**config.mk**
```make
export PLATFORM = ihp-sg13g2
export DESIGN_NAME = reflet_timer_responder
export DESIGN_NICKNAME = d
export VERILOG_FILES = /design/src/rtl/reflet_timer_pkg.sv /design/src/rtl/reflet_timer_prescaler.sv /design/src/rtl/reflet_timer_responder.sv
export SDC_FILE = /design/constraint.sdc
export NUM_CORES = 1
export LEC_CHECK = 0
export BUFFER_PORTS_ARGS = -buffer_cell sg13g2_buf_2
export CAP_MARGIN = 20
export CORE_MARGIN = 25
export CORE_UTILIZATION = 30
export CTS_BUF_LIST = sg13g2_buf_2
export DETAILED_ROUTE_END_ITERATION = 10
export PLACE_DENSITY = 0.57
export SYNTH_ARGS = -nofsm -noshare
export SYNTH_HDL_FRONTEND = slang
export SYNTH_SLANG_ARGS = --single-unit
```
**constraint.sdc**
```tcl
create_clock -name clk -period 1.3 [get_ports clk]
set_input_delay 0.13 -clock clk [delete_from_list [all_inputs] [get_ports clk]]
set_output_delay 0.13 -clock clk [all_outputs]
set_load 0.03 [all_outputs]
```
**src/rtl/reflet_timer_pkg.sv**
```systemverilog
// Shared register map, CTRL layout and decode constants for the Reflet bus timer.
package reflet_timer_pkg;

    // Register indices as seen through the word-aligned decode window
    typedef enum logic [2:0] {
        REG_CTRL   = 3'd0,
        REG_PRESC  = 3'd1,
        REG_CMP    = 3'd2,
        REG_COUNT  = 3'd3,
        REG_STATUS = 3'd4
    } reg_idx_t;

    localparam int NUM_REGS = 5;

    // CTRL bit positions
    localparam int CTRL_EN_BIT       = 0;
    localparam int CTRL_AUTO_BIT     = 1;
    localparam int CTRL_IRQ_EN_BIT   = 2;
    localparam int CTRL_IRQ_LINE_LO  = 3;
    localparam int CTRL_IRQ_LINE_HI  = 4;
    localparam int CTRL_WIDTH        = 5;

    // Packed view of CTRL; the field order places en at bit 0 and irq_line at [4:3]
    typedef struct packed {
        logic [1:0] irq_line;
        logic       irq_en;
        logic       auto_reload;
        logic       en;
    } ctrl_t;

    // STATUS bit positions
    localparam int STATUS_MATCH_BIT = 0;

endpackage

```
**src/rtl/reflet_timer_prescaler.sv**
```systemverilog
// Prescaler: counts 0..limit while enabled and pulses tick on the terminal count.
module reflet_timer_prescaler
    import reflet_timer_pkg::*;
#(
    parameter int W = 16
) (
    input  logic         clk,
    input  logic         reset,
    input  logic         en_i,
    input  logic [W-1:0] limit_i,
    input  logic         clear_i,
    output logic         tick_o
);

    logic [W-1:0] cnt_q;
    logic [W-1:0] cnt_d;

    // Tick is decided on the current count so a limit of 0 ticks every enabled cycle
    assign tick_o = en_i && (cnt_q == limit_i);

    // Next count: clear has priority, otherwise wrap on tick or advance while enabled
    always_comb begin
        cnt_d = cnt_q;
        if (clear_i) begin
            cnt_d = '0;
        end else if (en_i) begin
            if (cnt_q == limit_i) begin
                cnt_d = '0;
            end else begin
                cnt_d = cnt_q + 1'b1;
            end
        end
    end

    // Count register
    always_ff @(posedge clk) begin
        if (reset) begin
            cnt_q <= '0;
        end else begin
            cnt_q <= cnt_d;
        end
    end

endmodule

```
**src/rtl/reflet_timer_responder.sv**
```systemverilog
// Memory-mapped timer on the Reflet bus: decode, register file, compare/reload logic and irq routing.
// Bus contract: no ready/valid; every access is answered with data_out one cycle after addr presents.
module reflet_timer_responder
    import reflet_timer_pkg::*;
#(
    parameter int                    wordsize  = 16,
    parameter logic [wordsize-1:0]   base_addr = {wordsize{1'b1}} - wordsize'(15)
) (
    input  logic                clk,
    input  logic                reset,
    input  logic [wordsize-1:0] addr,
    input  logic [wordsize-1:0] data_in,
    input  logic                write_en,
    output logic [wordsize-1:0] data_out,
    output logic [3:0]          irq
);

    localparam logic [wordsize-1:0] STRIDE = wordsize'(wordsize / 8);
    localparam logic [wordsize-1:0] NREGS  = wordsize'(NUM_REGS);

    ctrl_t               ctrl_q,  ctrl_d;
    logic [wordsize-1:0] presc_q, presc_d;
    logic [wordsize-1:0] cmp_q,   cmp_d;
    logic [wordsize-1:0] count_q, count_d;
    logic                match_q, match_d;
    logic [3:0]          irq_q,   irq_d;
    logic [wordsize-1:0] dout_q,  dout_d;

    logic [wordsize-1:0] offset;
    logic [wordsize-1:0] idx_full;
    logic                sel;
    reg_idx_t            idx;
    logic [wordsize-1:0] rd_word;
    logic                wr_ctrl, wr_presc, wr_cmp, wr_count, wr_status;
    logic                tick;
    logic                match_set;

    // Address decode: in-window, word-aligned addresses select one of the five registers
    always_comb begin
        offset   = addr - base_addr;
        idx_full = offset / STRIDE;
        sel      = (addr >= base_addr) && (idx_full < NREGS) && ((offset % STRIDE) == '0);
        idx      = reg_idx_t'(idx_full[2:0]);
    end

    assign wr_ctrl   = write_en && sel && (idx == REG_CTRL);
    assign wr_presc  = write_en && sel && (idx == REG_PRESC);
    assign wr_cmp    = write_en && sel && (idx == REG_CMP);
    assign wr_count  = write_en && sel && (idx == REG_COUNT);
    assign wr_status = write_en && sel && (idx == REG_STATUS);

    // Writing CTRL or PRESC restarts the prescaler so the first period after setup is full length
    reflet_timer_prescaler #(
        .W (wordsize)
    ) u_prescaler (
        .clk     (clk),
        .reset   (reset),
        .en_i    (ctrl_q.en),
        .limit_i (presc_q),
        .clear_i (wr_ctrl || wr_presc),
        .tick_o  (tick)
    );

    // Read mux: unused bits of CTRL and STATUS read as 0
    always_comb begin
        rd_word = '0;
        case (idx)
            REG_CTRL:   rd_word[CTRL_WIDTH-1:0] = ctrl_q;
            REG_PRESC:  rd_word = presc_q;
            REG_CMP:    rd_word = cmp_q;
            REG_COUNT:  rd_word = count_q;
            REG_STATUS: rd_word[STATUS_MATCH_BIT] = match_q;
            default:    rd_word = '0;
        endcase
    end

    // Next-state: counting first, then CPU writes override (write beats tick, set beats W1C)
    always_comb begin
        ctrl_d    = ctrl_q;
        presc_d   = presc_q;
        cmp_d     = cmp_q;
        count_d   = count_q;
        match_set = 1'b0;

        if (tick) begin
            if (count_q == cmp_q) begin
                match_set = 1'b1;
                if (ctrl_q.auto_reload) begin
                    count_d = '0;
                end else begin
                    ctrl_d.en = 1'b0;
                end
            end else begin
                count_d = count_q + 1'b1;
            end
        end

        if (wr_ctrl)  ctrl_d  = ctrl_t'(data_in[CTRL_WIDTH-1:0]);
        if (wr_presc) presc_d = data_in;
        if (wr_cmp)   cmp_d   = data_in;
        if (wr_count) count_d = data_in;

        match_d = match_q;
        if (wr_status && data_in[STATUS_MATCH_BIT]) match_d = 1'b0;
        if (match_set) match_d = 1'b1;

        // irq follows the next-state match/CTRL so it moves on the same edge they do
        irq_d = '0;
        if (match_d && ctrl_d.irq_en) irq_d[ctrl_d.irq_line] = 1'b1;

        dout_d = sel ? rd_word : '0;
    end

    // State registers
    always_ff @(posedge clk) begin
        if (reset) begin
            ctrl_q  <= '0;
            presc_q <= '0;
            cmp_q   <= '0;
            count_q <= '0;
            match_q <= 1'b0;
            irq_q   <= '0;
            dout_q  <= '0;
        end else begin
            ctrl_q  <= ctrl_d;
            presc_q <= presc_d;
            cmp_q   <= cmp_d;
            count_q <= count_d;
            match_q <= match_d;
            irq_q   <= irq_d;
            dout_q  <= dout_d;
        end
    end

    assign data_out = dout_q;
    assign irq      = irq_q;

endmodule
```
# Word level (Yosys, flattened, before mapping)
# Index checks and enable logic that the tools add are counted.
[word_totals]
latch_bits = 0
mem_count = 0
ramBits = 0
romBits = 0
out_inout_bits = 20
input_bits = 35
register_bits = 90
[op_classes]
n_addsub = 3
n_div = 0
n_lt_le_gt_ge = 4
bitwise = 2
shifts = 0
multipliers = 0
reduce_logical = 23
n_mux = 18
n_eq_ne = 8
[ops]
columns = ["operator", "count"]
rows = [
  ["two-way mux 16 bit", 5],
  ["one-hot mux 11 bit (3 select lines)", 1],
  ["adder 16 x 1 -> 16 bit (second input constant)", 2],
  ["== test 16 bit", 2],
  ["greater-or-equal comparator 16 bit (second input constant)", 1],
  ["zero test 16 bit", 1],
  ["one-hot mux 4 bit (4 select lines)", 1],
  ["subtractor 16 bit (second input constant)", 1],
  ["< comparator 15 x 3 -> 1 bit (second input constant)", 1],
  ["logical AND 1 bit", 12],
  ["two-way mux 1 bit", 8],
  ["== test 3 x 2 -> 1 bit (second input constant)", 2],
  ["nonzero test 2 bit", 3],
  ["OR reduction 2 bit", 3],
  ["two-way mux 5 bit", 1],
  ["one-hot mux 1 bit (5 select lines)", 1],
  ["== test 3 x 1 -> 1 bit (second input constant)", 1],
  ["== test 3 bit (second input constant)", 1],
  ["zero test 3 bit", 1],
  ["< comparator 2 x 3 -> 1 bit (second input constant)", 1],
  ["inequality test 3 bit (second input constant)", 1],
  ["AND reduction 3 bit", 1],
  ["demux 1 bit (select 2 bit)", 1],
  ["greater-or-equal comparator 2 x 1 -> 1 bit (second input constant)", 1],
  ["4 further kinds", 5],
]

# Depth between registers and ports, before layout
# Gate-level depths: netlist of the first run.
[logic_depth]
depth_word = 12
ltp_mapped = 10

# Modules after synthesis
# Synthesis of the first run repeated with hierarchy kept, for this count alone.
[unflattened]
hier_cells = 576
area_unflattened_um2 = 9541.2
[modules_own_cells]
columns = ["mod", "area_per_inst_um2", "seq_area_each_um2", "cells_each", "instances"]
rows = [
  ["reflet_timer_responder", 7839.3, 3625.2, 471, 1],
  ["reflet_timer_prescaler", 1701.9, 783.8, 105, 1],
]

# Least setup slack after synthesis of the first run
# Ideal clock, no wire load.
[synth_timing]
path_type = "register to register"
start = "register count_q[0]"
end = "register irq_q[0] (netlist: irq[0])"
setup_slack_ns = -0.070
setup_ns = 0.119
period_less_slack_ns = 1.370
required_time_ns = 1.181
path_stages_with_launch = 9
t_arrival_ns = 1.252
cell_sequence = "dfrbpq_1 buf_8 xor2_1 nor4_2 and4_1 buf_4 nand3_1 a221oi_1 and3_1"
[synth_via]
elab_chain_len = 7
[synth_rtl]
columns = ["element", "line_no", "rtl"]
rows = [
  ["from (decl)", "reflet_timer_responder.sv:24", "logic [wordsize-1:0] count_q, count_d;"],
  ["from (signal assigned)", "reflet_timer_responder.sv:128", "count_q <= count_d;"],
  ["== test 16 bit", "reflet_timer_responder.sv:86", "if (count_q == cmp_q) begin"],
  ["two-way mux 1 bit", "reflet_timer_responder.sv:86", ""],
  ["two-way mux 1 bit", "reflet_timer_responder.sv:85", "if (tick) begin"],
  ["two-way mux 1 bit", "reflet_timer_responder.sv:105", "if (match_set) match_d = 1'b1;"],
  ["logical AND 1 bit", "reflet_timer_responder.sv:109", "if (match_d && ctrl_d.irq_en) irq_d[ctrl_d.irq_line] = 1'b1;"],
  ["NOT 1 bit (no line)", "--", ""],
  ["OR reduction 2 bit (no line)", "--", ""],
  ["to (signal assigned)", "reflet_timer_responder.sv:130", "irq_q <= irq_d;"],
  ["to (decl)", "reflet_timer_responder.sv:26", "logic [3:0] irq_q, irq_d;"],
]
# No other way between the ends.
# A chain may end at the register's enable or synchronous reset.

# Worst setup path in the final report of the first run
[layout_timing]
start = "register cmp_q[15]"
end = "register irq_q[1] (netlist: irq[1])"
[layout_via]
elab_chain_len = 7
[layout_rtl]
columns = ["element", "line_no", "rtl"]
rows = [
  ["from (decl)", "reflet_timer_responder.sv:23", "logic [wordsize-1:0] cmp_q, cmp_d;"],
  ["from (signal assigned)", "reflet_timer_responder.sv:127", "cmp_q <= cmp_d;"],
  ["== test 16 bit", "reflet_timer_responder.sv:86", ""],
  ["two-way mux 1 bit", "reflet_timer_responder.sv:86", ""],
  ["two-way mux 1 bit", "reflet_timer_responder.sv:85", ""],
  ["two-way mux 1 bit", "reflet_timer_responder.sv:105", ""],
  ["logical AND 1 bit", "reflet_timer_responder.sv:109", ""],
  ["NOT 1 bit (no line)", "--", ""],
  ["OR reduction 2 bit (no line)", "--", ""],
]
# No other way between the ends.

==> results of run 1 <==
==> metal layers <==
layer	up-vias	share of wire	GRT usage
Metal5	-	0.0013	0
Metal4	8	0.033	0.000586
Metal3	107	0.48	0.107
Metal2	2240	0.49	0.139
Metal1	2661	-	-
==> cell usage in the layout, fill, tap and decap left out, types with 4 or more instances in the layout <==
cell | Yosys | layout
buf_1 | 29 | 135
buf_2 | 10 | 97
tiehi | 1 | 90
dfrbpq_1 | 90 | 85
nand2_1 | 81 | 81
a21oi_1 | 52 | 49
nor2_1 | 44 | 42
xor2_1 | 41 | 41
o21ai_1 | 27 | 27
nand3_1 | 21 | 21
a22oi_1 | 20 | 20
inv_1 | 13 | 19
nand4_1 | 19 | 19
mux2_1 | 18 | 18
dlygate4sd3_1 | 0 | 16
nor2b_1 | 15 | 15
buf_8 | 6 | 14
and3_1 | 13 | 13
nor4_2 | 7 | 13
and2_1 | 10 | 10
buf_4 | 12 | 9
nor3_1 | 10 | 8
nand2b_1 | 7 | 7
xnor2_1 | 7 | 7
and4_1 | 6 | 6
nor4_1 | 12 | 6
a221oi_1 | 5 | 5
dfrbpq_2 | 0 | 5
or2_1 | 4 | 4
mux4_1 | 4 | 4
==> critical path: cells and delay by family (launching register included) <==
| kind | cells | cell delay, ns |
|---|---|---|
| compound gates | 1 | 0.18 |
| xor+xnor | 1 | 0.10 |
| buf+inv | 1 | 0.12 |
| flops | 1 | 0.22 |
| simple gates | 4 | 0.72 |
==> power breakdown <==
group | total, mW | internal (mW) | switching [mW]
Combinational | 0.597 | 0.304 | 0.293
Sequential | 3.73 | 3.72 | 0.00591
Clock | 0.895 | 0.270 | 0.624
==> path summary, 6_finish.rpt <==
kind | startpoint | to | depth (start not counted) | slack (ns)
hold reg to reg | match_q | match_q | 2 | 0.35
setup reg to reg | cmp_q[15] | irq[1] | 7 | -0.16
setup / recovery | cmp_q[15] | irq[1] | 7 | -0.16
hold / removal | addr[2] | data_out[0] | 3 | 0.04
==> metrics by stage <==
| step | hold slack, ns | std cells |
|---|---|---|
| floorplan | 0.229 | 685 |
| global placement | 0.324 | 852 |
| detailed placement | 0.326 | 852 |
| CTS | 0.0198 | 900 |
| global route | 0.00786 | 905 |
| finish | 0.0436 | 905 |
==> cell usage after synthesis (all sizes together) <==
library cell / n / area (sq um)
nor2: 45 / 330
mux2: 18 / 327
and2: 10 / 90.7
mux4: 4 / 152
a21oi: 52 / 472
nand3: 21 / 191
inv: 13 / 70.8
or2: 4 / 36.3
tiehi: 1 / 7.26
dfrbpq: 90 / 4410
o21ai: 27 / 245
nor4: 19 / 283
a22oi: 20 / 217
a21o: 3 / 38.1
and3: 13 / 165
xnor2: 7 / 102
nand4: 19 / 207
or3: 2 / 25.4
nand3b: 2 / 25.4
and4: 6 / 87.1
xor2: 41 / 595
nor3: 11 / 107
a221oi: 5 / 72.6
or4: 2 / 29.0
nand2: 82 / 599
nor2b: 15 / 136
nand2b: 7 / 63.5
buf: 57 / 617
==> kinds of logic (layout without fill, tap and decap cells) <==
logic type      after synthesis  after routing  share of synthesized area
compound gates              107            107                      0.108
mux                          22             22                     0.0494
buf+inv                      70            290                     0.0709
simple gates                258            258                      0.245
xor+xnor                     48             48                     0.0718
flops                        90             90                      0.455
other cells                   1             90                   0.000748
==> final cells by class <==
type                    instances  area, sq um  share of cell area
inverters                      13         70.8             0.00568
flip-flops and latches         90         4420               0.355
repair buffers                254         2430               0.195
multi-input cells             435         4700               0.377
clock buffers                  17          154              0.0124
tie cells                      90          653              0.0524
clock inverters                 6         32.7             0.00262
==> flip-flops by register name, indices dropped and copies added, names as in the netlist <==
register	cells
cmp_q	16
u_prescaler.cnt_q	16
count_q	16
presc_q	16
data_out	16
match_q	1
irq	4
ctrl_q	5
==> timing repair <==
action | CTS | global route
setup buffers | 9 | 8
pin swaps | 15 | 17
setup endpoints to repair | 37 | 38
resized for setup | 21 | 12
hold buffers | 16 | 0
endpoints found under the hold margin | 37 | 0
==> run metrics, run 1 <==
Metal2 wire length 11,600 um; # diodes 0; clk_skew 0.0246 ns; WL per Instance 26.3 um; Final period util 1.12; WL Metal3 11,400 um; DR iter-0 viols 258; unrepaired setup endpoints after global routing true; CTS Buf Count 17; Layout area overhead 28.4%; Worst-Skew Late Latency 0.37 ns; CP endpoint kind flip-flop; critical path, cell by cell xor2_1 -> nor4_2 -> and4_1 -> nand3_1 -> a221oi_1 -> buf_2 -> and3_1; CTS tree built; Avg Cell Area, Syn 16.3 sq um; Synth Register Bits 90; register area share after synthesis 0.455; Final Max Tran Viols 0; Die Ht 230 um; GRT overflow 0; status finished with violations; total track usage 0.0608; pins over their fanout limit 1; critical path's slowest cell nor4_2; final number of hold-violating endpoints 0; first-pass GRT wire length 35,600 um; Setup WS post-layout -0.158 ns; Fmax 686 MHz; # clock sinks 90; maximum VDD drop 7.84 mV; Vias 5,016; Power Total 5.22 mW; post-synthesis cell type count 35; cell leakage power 1250 nW; Routed Antenna Nets 0; routed wire length 23,800 um; Via density 5.54; clk buf depth 2; Ys Warns 1; max-cap violations 0; PortBufs 54; io pins 55; gpl congestion 0.533; core area 0.0318 sq mm; Metal4 wire len 781 um; synthesized area 0.00970 sq mm; failing checks fanout limit, setup timing; CP max FO 4; setup_tns -3.66 ns; Mapped Cells 596; Reg clk slew, reported paths 0.08 ns; Die X 230 um; # DRC 0; Rel. slew slack 0.875; H-tree depth 4; Root Driver buf_2; Critical Path Start Type flip-flop; min-delay worst type input pin to flip-flop; Design Area, Final 0.0125 sq mm; Rows 47; vias in the first global route 5,220; share of layout cells above drive strength 1 0.164; Fillers 2,090; P per Cell Area 419 mW/mm^2; CP required 1.54 ns; Starting Density 0.305; Final min period 1.46 ns; largest net degree at the start of global routing 17; data arrival time of the worst path 1.70 ns; endpoints failing setup 36; HPWL Detailed 19,300 um; Final Util 0.392; tap cells 0; Setup CP Type flip-flop to flip-flop; Slew @ Worst Pin 0.312 ns; die area 0.0528 sq mm; final-stage net count 936; initial antenna violation count 0; Critical Path Max Stage Delay 0.23 ns; Pre-antenna DRT Iters 4; dpl ws -0.214 ns; Post-DP Area 0.0117 sq mm
No activity file was read; power rests on OpenSTA's default activity.
==> run 2, diff against run 1 <==
--- a/config.mk
+++ b/config.mk
@@ -7,11 +7,14 @@
 export LEC_CHECK = 0
 export BUFFER_PORTS_ARGS = -buffer_cell sg13g2_buf_2
 export CAP_MARGIN = 20
+export CELL_PAD_IN_SITES_DETAIL_PLACEMENT = 1
+export CELL_PAD_IN_SITES_GLOBAL_PLACEMENT = 1
+export CORE_ASPECT_RATIO = 0.5
 export CORE_MARGIN = 25
 export CORE_UTILIZATION = 30
 export CTS_BUF_LIST = sg13g2_buf_2
 export DETAILED_ROUTE_END_ITERATION = 10
-export PLACE_DENSITY = 0.57
+export PLACE_DENSITY = 0.66
 export SYNTH_ARGS = -nofsm -noshare
 export SYNTH_HDL_FRONTEND = slang
 export SYNTH_SLANG_ARGS = --single-unit
==> run 2 against run 1 <==
  * The flow still finishes with violations (fanout limit, setup timing)
  * Global-route usage up 0.36 points
  * Final cell count up 5.1%
  * Total power up 1.3%
  * Routed wire length up 11%
  * Design area up 4.3%
  * Critical path type unchanged
  * Sequential share of layout area down 1.3 points
  * Die area up 2.1%
  * Hold slack better by 0.10 ns
  * Count of clock-buffer cells in the layout unchanged
==> run metrics, run 2 (synthesized netlist as in run 1, its figures left out) <==
status finished with violations; vias in the first global route 5,609 (+7.5%); Final min period 1.50 ns (+0.0432 ns); Reg clk slew, reported paths 0.09 ns (about the same); # clock sinks 90 (unchanged); area of the multi-input gates 0.00475 sq mm (+1.2%); Worst R2R End u_prescaler.cnt_q[7]; PortBufs 54 (unchanged); endpoints failing setup 36 (unchanged); Worst-Skew Late Latency 0.36 ns (about the same); P per Cell Area 407 mW/mm^2 (-2.8%); Metal2 wire length 14,700 um (+26%); Via density 5.55 (+0.17%); Fillers 2,297 (+9.9%); initial antenna violation count 0 (unchanged); WL per Instance 27.9 um (+5.9%); # diodes 0 (unchanged); most frequent cells in the layout buf_1, buf_2, tiehi, nand2_1, dfrbpq_1; clk buf depth 2 (unchanged); die area 0.0539 sq mm (+2.1%); Die Ht 177 um (-23%); min-delay worst type input pin to flip-flop; worst reg-to-reg setup slack -0.20 ns (-0.04 ns); Final Util 0.411 (+0.0193); Fmax 666 MHz (-2.9%); largest net degree at the start of global routing 17 (unchanged); Rows 33 (-30%); max-cap violations 0 (unchanged); unrepaired setup endpoints after global routing true; Starting Density 0.307 (+0.00187); Vias 5,280 (+5.3%); # DRC 0 (unchanged); Root Driver buf_2; most common cell after layout, fill and taps aside buf_1; DR iter-0 viols 195 (-24%); Die X 304 um (+32%); CP required 1.53 ns (about the same); Layout area overhead 33.9%; Worst Setup EP u_prescaler.cnt_q[7]; Final period util 1.15 (+0.0332); pins over their fanout limit 1 (unchanged); setup_tns -5.85 ns (-2.19 ns); GRT overflow 0 (unchanged); data arrival time of the worst path 1.73 ns (+0.03 ns); tap cells 0 (unchanged); io pins 55 (unchanged); HPWL Detailed 20,800 um (+8.0%); Setup CP Type flip-flop to flip-flop; share of layout cells above drive strength 1 0.196 (+0.0320); routed wire length 26,500 um (+11%); CTS Buf Count 17 (unchanged); Worst R2R Path Depth 9 (+2); maximum VDD drop 8.72 mV (+11%); H-tree depth 4 (unchanged); final number of hold-violating endpoints 0 (unchanged); Pre-antenna DRT Iters 5 (+1); total track usage 0.0645 (+0.00363); core area 0.0316 sq mm (-0.61%); first-pass GRT wire length 39,900 um (+12%); Routed Antenna Nets 0 (unchanged); gpl congestion 0.470 (-12%); dpl ws -0.308 ns (-0.0938 ns); Critical path origin u_prescaler.cnt_q[1]; Final Max Tran Viols 0 (unchanged); clk_skew 0.0248 ns (+0.000195 ns); CTS tree built; Setup WS post-layout -0.201 ns (-0.0432 ns); Slew @ Worst Pin 0.300 ns (-0.0126 ns); Reg area 0.00443 sq mm (+0.37%); Worst R2R Start u_prescaler.cnt_q[1]; WL Metal3 11,300 um (-0.23%); final-stage net count 982 (+4.9%); Metal4 wire len 453 um (-42%); failing checks fanout limit, setup timing; Rel. slew slack 0.880 (+0.00504); CP endpoint kind flip-flop; Critical Path Start Type flip-flop; CP max FO 7 (+3); cell leakage power 1130 nW (-9.4%)
==> run 2: cell count changes in the layout (fill, tap and decap cells not counted), sizes merged <==
cell | before | now
buf | 255 | 298
dlygate4sd3 | 16 | 19
==> run 2: final cells by class <==
type / count / area share
Multi-Input combinational cell: 435 / 0.366
Inverter: 13 / 0.00559
Clock inverter: 6 / 0.00251
Sequential cell: 90 / 0.341
Timing Repair Buffer: 300 / 0.222
Tie cell: 90 / 0.0503
Clock buffer: 17 / 0.0119
==> run 2: metal layers <==
layer / global-route usage / vias up / share of wire
Metal1: - / 2749 / -
Metal2: 0.163 / 2431 / 0.55
Metal3: 0.102 / 92 / 0.43
Metal4: 0.000162 / 8 / 0.017
Metal5: 0 / - / 0.00083
==> run 2: what timing repair did <==
| action | in CTS | in global routing |
|---|---|---|
| hold buffers | 18 | 1 |
| setup buffers | 21 | 13 |
| endpoints found under the setup margin | 37 | 39 |
| pin swaps | 26 | 37 |
| resized for setup | 34 | 39 |
| hold endpoints to repair | 29 | 3 |
==> run 2: worst max-delay path: stages, from the launching register on <==
cell,delay [ns]
dfrbpq_2,0.21
xor2_1,0.12
nor4_2,0.21
and4_2,0.27
buf_8,0.10
nand2_2,0.07
buf_2,0.10
nand3b_1,0.12
buf_8,0.14
nor2_2,0.03
==> run 2: worst min path at each step <==
stage / start / slack, ns / cells past startpoint / end
finish: addr[3] / 0.15 / 5 / data_out[0]
global route: addr[1] / 0.12 / 4 / data_out[13]
CTS: data_in[0] / 0.007 / 3 / presc_q[0]
detailed placement: reset / 0.34 / 2 / cmp_q[13]
global placement: reset / 0.34 / 2 / cmp_q[1]
floorplan: data_in[0] / 0.23 / 2 / ctrl_q[0]
==> run 2: stage by stage <==
step	area, sq um	total power [mW]	instances	hold slack [ns]
floorplan	10400	4.12	685	0.229
global placement	11900	4.31	879	0.341
detailed placement	11900	4.32	879	0.338
CTS	12700	5.27	941	0.00674
global route	13000	5.47	951	0.125
finish	13000	5.29	951	0.148
==> run 2: report_power, final <==
| part | internal (mW) | total [mW] | switching [mW] |
|---|---|---|---|
| Sequential | 3.72 | 3.73 | 0.00875 |
| Clock | 0.271 | 0.935 | 0.663 |
| Combinational | 0.319 | 0.625 | 0.306 |
| Total | 4.31 | 5.29 | 0.979 |
